<file path="config.mk">
export PLATFORM = ihp-sg13g2
export DESIGN_NAME = code_lock
export DESIGN_NICKNAME = d
export VERILOG_FILES = /design/src/rtl/lock_pkg.sv /design/src/rtl/btn_pulse.sv /design/src/rtl/code_lock.sv
export SDC_FILE = /design/constraint.sdc
export NUM_CORES = 1
export LEC_CHECK = 0
export BUFFER_PORTS_ARGS = -buffer_cell sg13g2_buf_2
export CORE_ASPECT_RATIO = 1.1
export CORE_MARGIN = 25
export CORE_UTILIZATION = 35
export DETAILED_ROUTE_END_ITERATION = 10
export PLACE_DENSITY_LB_ADDON = 0.1
export SYNTH_ARGS = -nofsm -noshare
export SYNTH_HDL_FRONTEND = slang
export SYNTH_SLANG_ARGS = --single-unit
</file>
<file path="constraint.sdc">
create_clock -name clk -period 1.97 [get_ports clk]
set_clock_uncertainty 0.1 [all_clocks]
set_input_delay 0.197 -clock clk [delete_from_list [all_inputs] [get_ports clk]]
set_output_delay 0.197 -clock clk [all_outputs]
set_load 0.03 [all_outputs]
</file>
<file path="src/rtl/lock_pkg.sv">
// Shared types for the code lock: FSM state encoding and digit-width helper.
package lock_pkg;

   typedef enum logic [1:0] {
      IDLE    = 2'd0,
      ENTRY   = 2'd1,
      OPEN    = 2'd2,
      LOCKOUT = 2'd3
   } state_t;

   function automatic int dw(input int n);
      return (n < 2) ? 1 : $clog2(n);
   endfunction

endpackage

</file>
<file path="src/rtl/btn_pulse.sv">
// W-wide 2-FF synchroniser followed by a registered rising-edge detector.
module btn_pulse #(
   parameter int W = 1
) (
   input  logic         clk,
   input  logic         rst,
   input  logic [W-1:0] raw,
   output logic [W-1:0] pulse
);

   logic [W-1:0] s1, s2, prev;

   always_ff @(posedge clk or negedge rst) begin
      if (!rst) begin
         s1    <= '0;
         s2    <= '0;
         prev  <= '0;
         pulse <= '0;
      end else begin
         s1    <= raw;
         s2    <= s1;
         prev  <= s2;
         pulse <= s2 & ~prev;
      end
   end

endmodule

</file>
<file path="src/rtl/code_lock.sv">
// Combination lock: digit entry FSM, fail counter, prescaled open/lockout timers.
module code_lock
   import lock_pkg::*;
#(
   parameter int N_BTN         = 4,
   parameter int CODE_LEN      = 4,
   parameter logic [CODE_LEN*$clog2(N_BTN)-1:0] CODE = 8'hE4,
   parameter int MAX_FAIL      = 3,
   parameter int TICK_DIV      = 100_000_000,
   parameter int UNLOCK_TICKS  = 5,
   parameter int LOCKOUT_TICKS = 10
) (
   input  logic                          clk,
   input  logic                          rst,
   input  logic [N_BTN-1:0]              btn,
   input  logic                          lock_req,
   output logic                          unlocked,
   output logic                          locked_out,
   output logic                          ok_pulse,
   output logic                          err_pulse,
   output logic [$clog2(CODE_LEN+1)-1:0] digit_cnt
);

   localparam int DW   = dw(N_BTN);
   localparam int CW   = $clog2(CODE_LEN+1);
   localparam int FW   = $clog2(MAX_FAIL+1);
   localparam int PW   = $clog2(TICK_DIV);
   localparam int TMAX = (UNLOCK_TICKS > LOCKOUT_TICKS) ?
                         UNLOCK_TICKS : LOCKOUT_TICKS;
   localparam int TW   = $clog2(TMAX+1);

   localparam logic [CW-1:0] D_LAST = CW'(CODE_LEN-1);
   localparam logic [FW-1:0] F_MAX  = FW'(MAX_FAIL);
   localparam logic [PW-1:0] P_LAST = PW'(TICK_DIV-1);
   localparam logic [TW-1:0] U_LAST = TW'(UNLOCK_TICKS-1);
   localparam logic [TW-1:0] L_LAST = TW'(LOCKOUT_TICKS-1);

   state_t        state, nxt;
   logic [N_BTN-1:0] pbtn;
   logic          plock;
   logic [DW-1:0] dig, exp_dig;
   logic          press, bad, acc, tick;
   logic          mis_q, mis_n;
   logic [CW-1:0] dcnt_n;
   logic [FW-1:0] fail_cnt, fail_n, fail_inc;
   logic          ok_n, err_n;
   logic [PW-1:0] presc;
   logic [TW-1:0] tcnt;

   btn_pulse #(.W(N_BTN)) u_btn (
      .clk   (clk),
      .rst   (rst),
      .raw   (btn),
      .pulse (pbtn)
   );

   btn_pulse #(.W(1)) u_lock (
      .clk   (clk),
      .rst   (rst),
      .raw   (lock_req),
      .pulse (plock)
   );

   // Encoded digit and the code digit expected at the current position
   always_comb begin
      dig     = '0;
      exp_dig = '0;
      for (int i = 0; i < N_BTN; i++)
         if (pbtn[i]) dig = DW'(i);
      for (int k = 0; k < CODE_LEN; k++)
         if (digit_cnt == CW'(k)) exp_dig = CODE[k*DW +: DW];
   end

   assign press    = |pbtn;
   assign bad      = !$onehot(pbtn) || (dig != exp_dig);
   assign acc      = bad || ((state == ENTRY) && mis_q);
   assign tick     = (presc == P_LAST);
   assign fail_inc = (fail_cnt == F_MAX) ? fail_cnt : fail_cnt + 1'b1;

   always_comb begin
      nxt    = state;
      dcnt_n = digit_cnt;
      mis_n  = mis_q;
      fail_n = fail_cnt;
      ok_n   = 1'b0;
      err_n  = 1'b0;
      unique case (state)
         IDLE, ENTRY: begin
            if (press) begin
               if (digit_cnt == D_LAST) begin
                  dcnt_n = '0;
                  mis_n  = 1'b0;
                  if (!acc) begin
                     nxt    = OPEN;
                     ok_n   = 1'b1;
                     fail_n = '0;
                  end else begin
                     err_n  = 1'b1;
                     fail_n = fail_inc;
                     nxt    = (fail_inc == F_MAX) ? LOCKOUT : IDLE;
                  end
               end else begin
                  nxt    = ENTRY;
                  dcnt_n = digit_cnt + 1'b1;
                  mis_n  = acc;
               end
            end
         end
         OPEN: begin
            if (plock || (tick && tcnt == U_LAST))
               nxt = IDLE;
         end
         LOCKOUT: begin
            if (tick && tcnt == L_LAST) begin
               nxt    = IDLE;
               fail_n = '0;
            end
         end
         default: nxt = IDLE;
      endcase
   end

   always_ff @(posedge clk or negedge rst) begin
      if (!rst) begin
         state     <= IDLE;
         digit_cnt <= '0;
         mis_q     <= 1'b0;
         fail_cnt  <= '0;
         ok_pulse  <= 1'b0;
         err_pulse <= 1'b0;
      end else begin
         state     <= nxt;
         digit_cnt <= dcnt_n;
         mis_q     <= mis_n;
         fail_cnt  <= fail_n;
         ok_pulse  <= ok_n;
         err_pulse <= err_n;
      end
   end

   // Timers restart on every state change so windows are exact
   always_ff @(posedge clk or negedge rst) begin
      if (!rst) begin
         presc <= '0;
         tcnt  <= '0;
      end else if (nxt != state) begin
         presc <= '0;
         tcnt  <= '0;
      end else if (tick) begin
         presc <= '0;
         if (state == OPEN || state == LOCKOUT)
            tcnt <= tcnt + 1'b1;
      end else begin
         presc <= presc + 1'b1;
      end
   end

   assign unlocked   = (state == OPEN);
   assign locked_out = (state == LOCKOUT);

endmodule

</file>
==> Word-level counts from Yosys, hierarchy flattened <==
Cells that the tools add are included.
{ "word_totals": {"regBits": 61, "wordCells": 95} }
{ "op_classes": {"addsub": 7, "eq_ne": 17, "muxes": 34, "n_bitwise": 4, "n_reduce_logical": 17} }
{ "ops": {"columns": ["op", "n"], "rows": [
  ["27-bit two-way mux", 2],
  ["2-bit two-way mux", 15],
  ["27-bit by 1-bit adder with 27-bit output, second input constant", 1],
  ["27-bit equality test, second input constant", 1],
  ["4-bit two-way mux", 3],
  ["1-bit two-way mux", 11],
  ["2-bit equality test, second input constant", 4],
  ["3-bit by 1-bit equality test with 1-bit output, second input constant", 2],
  ["3-bit by 2-bit equality test with 1-bit output, second input constant", 2],
  ["2-bit case mux with 3 select lines", 1],
  ["2-bit nonzero test", 3],
  ["1-bit by 1-bit adder with 2-bit output", 2],
  ["4-bit by 1-bit adder with 4-bit output, second input constant", 1],
  ["4-bit bitwise AND", 1],
  ["4-bit by 3-bit equality test with 1-bit output, second input constant", 1],
  ["4-bit equality test, second input constant", 1],
  ["1-bit logical OR", 4],
  ["2-bit != test", 2],
  ["2-bit != test, second input constant", 2],
  ["4-bit inverter", 1],
  ["2-bit case mux with 2 select lines", 1],
  ["2-bit AND reduction", 2],
  ["4-bit AND reduction", 1],
  ["4-bit OR reduction", 1],
  ["other kinds (12)", 14]
]} }

==> Depth between registers and ports, before layout <==
{ "depth": {"ltp_word": 14, "depth_mapped": 10} }

==> By module <==
From an unflattened synthesis, not the netlist that was laid out.
{ "unflattened": {"hier_cells": 257, "area_unflattened_um2": 4980.4} }
{ "by_module_without_submodules": {"columns": ["mod", "instances", "cells_each", "area_each_um2", "seq_area_each_um2"], "rows": [
  ["code_lock", 1, 232, 3937.1, 2008.5],
  ["btn_pulse at u_btn", 1, 20, 834.6, 783.8],
  ["btn_pulse at u_lock", 1, 5, 208.7, 196.0]
]} }

==> Worst setup path before layout <==
No wires, ideal clock.
{ "synth_timing": {"path_kind": "register to register", "startpoint": "reg presc[0]", "endpoint": "reg presc[24]", "arrival_time_ps": 1373, "t_required_ps": 1744, "slack_ps": 371, "path_stages_with_launch": 9, "period_less_slack_ps": 1599, "path_cell_list": "dfrbpq_1 > nand4_1 > buf_4 > nor4_2 > nand4_1 > nor2_2 > nand3_1 > xor2_1 > nor3_2"} }
{ "synth_between": {"elab_chain_len": 7, "word_cells_on_any_way": 11, "classes_between": "add/sub: 1; eq/ne: 2; mux: 5; reduce/logical: 3"} }
{ "synth_lines": {"columns": ["item", "line", "text"], "rows": [
  ["start: declaration", "code_lock.sv:47", "logic [PW-1:0] presc;"],
  ["start signal: assignment", "code_lock.sv:154", "presc <= presc + 1'b1;"],
  ["branches (longest 6 deep; another with 27-bit by 1-bit adder with 27-bit output)", null, null],
  ["27-bit two-way mux *", "code_lock.sv:146", "end else if (nxt != state) begin"]
]} }
Every way passes the cells marked *.
A chain may end at the register's enable or synchronous reset.

==> Final worst setup path <==
{ "layout_timing": {"startpoint": "reg presc[0]", "endpoint": "reg presc[16]"} }
Same word-level chain as after synthesis.

==> results_dict.tcl <==
set metrics [dict create \
    grt_use_total_pct 3.772 \
    wire_length_of_the_first_global_routing_pass_um 12020 \
    crit_required_ps 2070 \
    drive_above_1_share_pct 10.76 \
    mappedNetlistArea_mm2 0.004991 \
    synthFlopType "sg13g2_dfrbpq_1" \
    crit-reg2reg-launch "presc[0]" \
    grt_setup_unrepaired "false" \
    report.final.slew_viol_count 0 \
    detail_route.wirelength_um 7083 \
    overflow 0 \
    finalWorstPathRequiredPeriod_ps 1749 \
    route.detailed.wl_per_inst_um 22.41 \
    yosys-top-cells-count "sg13g2_dfrbpq_1, sg13g2_nor2_1, sg13g2_nand2_1, sg13g2_xnor2_1, sg13g2_nor3_1" \
    antenna_cells 0 \
    number_of_nets_in_the_finished_design 322 \
    worst_slew_pin_slew_ps 370.4 \
    die-area_mm2 0.02872 \
    weighted_congestion_at_the_end_of_routability_driven_global_placement 0.4697 \
    grt_max_degree 17 \
    syn_to_final_growth_pct 14.36 \
    clock_latency_ps 330 \
    tritoncts "built" \
    final.period_utilization_pct 88.77 \
    worst_slew_margin_rel_pct 85.23 \
    cts_sinks 61 \
    cts_htree_levels 4 \
    cts-buffers-inserted 17 \
    hold_path.class "reg2reg" \
    synth_fp_nets 271 \
    worst-path-max-fanout 8 \
    port_buffers 13 \
    violations "fanout limit" \
    syn-mean-instance-area_um2 18.91 \
    finalSetupTns_ps 0 \
    status "complete, but fails checks" \
    floorplan.core_area_mm2 0.01370 \
    grt_antenna_before_repair 0 \
    max-clock-path-buffers 2 \
    floorplan.die.height_um 175.3 \
    most_numerous_cell_in_the_yosys_netlist "sg13g2_dfrbpq_1" \
    die_width_um 163.9 \
    synth_cells 264 \
    synth.top_cell.area_share_pct 59.87 \
    drc_errors 0 \
    critical_path.endpoint_type "flip-flop" \
    total_power_w 0.003360 \
    detailedRoute.firstIterationViolations 61 \
    p_leak_nw 525.9 \
    number_of_unique_standard_cell_types_used_by_synthesis 31 \
    yosys_register_bits 61 \
    critical_setup_path_class "reg2reg" \
    final-hold-violation-count 0 \
    power_per_cell_area_mw_per_mm2 588.7 \
    worstPathArrival_ps 1850 \
    dr_total_vias 1913 \
    ys_seq_area_share_pct 59.87 \
    taps 0 \
    post-synth-top-area-cell "sg13g2_dfrbpq_1" \
    ant_nets 0 \
    finalSetupViolCount 0 \
    first_pass_iters 4 \
    max_fanout_violation_count 1 \
    holdCritStartpoint "u_btn.s1[3]" \
    max_freq_mhz 571.8 \
    timing.critical_path.from "presc[0]" \
    initial_core_util_pct 36.43 \
    dpl.hpwl_um 5202 \
    synth.yosys.warnings 1 \
    ys_top_cells_by_area "sg13g2_dfrbpq_1, sg13g2_xnor2_1, sg13g2_nor2_1, sg13g2_xor2_1, sg13g2_nand2_1" \
    avgViaCountPerCell 6.054 \
    max-cap-violations 0 \
    floorplan.io_pins 14 \
    clkTransAtPathRegs_ps 30 \
    grt_pass1_vias 2063 \
    max_rail_drop_vdd_v 0.003583 \
    start_kind "flip-flop" \
    rows 32 \
    cts-root-buf "sg13g2_buf_4" \
]
## registers in the layout, summed over array words and instances, names as in the netlist
signal and cells:
presc 27, tcnt 4, u_btn.prev 4, u_btn.pulse 4, u_btn.s1 4, u_btn.s2 4, digit_cnt 3, fail_cnt 2
state 2, err_pulse 1, mis_q 1, ok_pulse 1, u_lock.prev 1, u_lock.pulse 1, u_lock.s1 1, u_lock.s2 1
## metrics by stage
| step | worst slack, ps | instance area, um2 | cells | hold WS, ps | utilization [%] |
|---|---|---|---|---|---|
| finish | 221.3 | 5708 | 316 | 90.17 | 41.66 |
| global route | 36.21 | 5708 | 316 | 92.10 | 41.66 |
| CTS | 102.9 | 5697 | 316 | 91.64 | 41.58 |
| detailed placement | 121.6 | 5191 | 290 | 84.22 | 37.88 |
| global placement | 209.7 | 5191 | 290 | 84.91 | 37.88 |
| floorplan | 370.8 | 4991 | 264 | 83.58 | - |
## worst paths after layout
path / end / slack, ps / depth (start not counted)
max: presc[16] / 220 / 8
min: u_btn.s2[3] / 90 / 0
max reg2reg: presc[16] / 220 / 8
min reg2reg: u_btn.s2[3] / 90 / 0
max in group asynchronous: presc[23] / 850 / 4
min in group asynchronous: u_btn.s1[2] / 360 / 2
## cells in the final DEF (no fill, tap or decap), types with 2 or more instances in the layout
cell and n:
sg13g2_dfrbpq_1 61, sg13g2_inv_1 16, sg13g2_buf_2 13, sg13g2_o21ai_1 10, sg13g2_a22oi_1 4, sg13g2_a21o_1 3, sg13g2_xor2_1 14, sg13g2_buf_1 21
sg13g2_nand3b_1 2, sg13g2_and3_1 3, sg13g2_nand2b_1 3, sg13g2_buf_8 16, sg13g2_or2_1 5, sg13g2_xnor2_1 18, sg13g2_nor2_1 29, sg13g2_nor3_1 16
sg13g2_nor4_1 4, sg13g2_and2_1 9, sg13g2_nand2_1 20, sg13g2_nand3_1 9, sg13g2_dlygate4sd3_1 6, sg13g2_nand4_1 4, sg13g2_nor2b_1 11, sg13g2_a21oi_1 5
sg13g2_and4_1 5, sg13g2_nor4_2 2
## routing by layer
metal	GRT usage (%)	up-vias	wire [um]
Metal1	-	1039	-
Metal2	8.442	850	3686
Metal4	0	0	49
Metal5	0	-	0
Metal3	6.777	24	3346
## report_power, final
group	internal, W	switching (W)
clock	0.000614	0.000340
sequential	0.00184	0.0000745
combinational	0.000184	0.000304
total	0.00264	0.000718
## repair_timing
| action | in CTS | in global routing |
|---|---|---|
| hold endpoints to repair | 10 | 0 |
| setup buffers | 0 | 0 |
| hold buffers | 6 | 0 |
| resized for setup | 0 | 1 |
| endpoints found under the setup margin | 0 | 24 |
## kinds of logic after synthesis
logic type / share of synthesized area [%]
flip-flops: 59.87
AND/OR/NAND/NOR: 22.97
buffers and inverters: 2.835
XOR/XNOR: 9.306
AO/OA/AOI/OAI: 4.650
multiplexers: 0.3635
## layout make-up
class	instances	area, um2
repair buffers	40	368.3
flip-flops and latches	61	2988
clock buffers	17	391.9
clock inverters	3	16.33
inverters	13	70.76
fillers	837	7994
multi-input cells	182	1872
## worst max-delay path: stages (launching register included)
cell	delay (ps)
sg13g2_dfrbpq_1	230
sg13g2_nand4_1	170
sg13g2_nor4_2	220
sg13g2_nand3_1	160
sg13g2_a22oi_1	150
sg13g2_nand3_1	130
sg13g2_nand3_1	190
sg13g2_buf_1	210
sg13g2_nor3_1	70
Power figures use the tool's default switching activity.
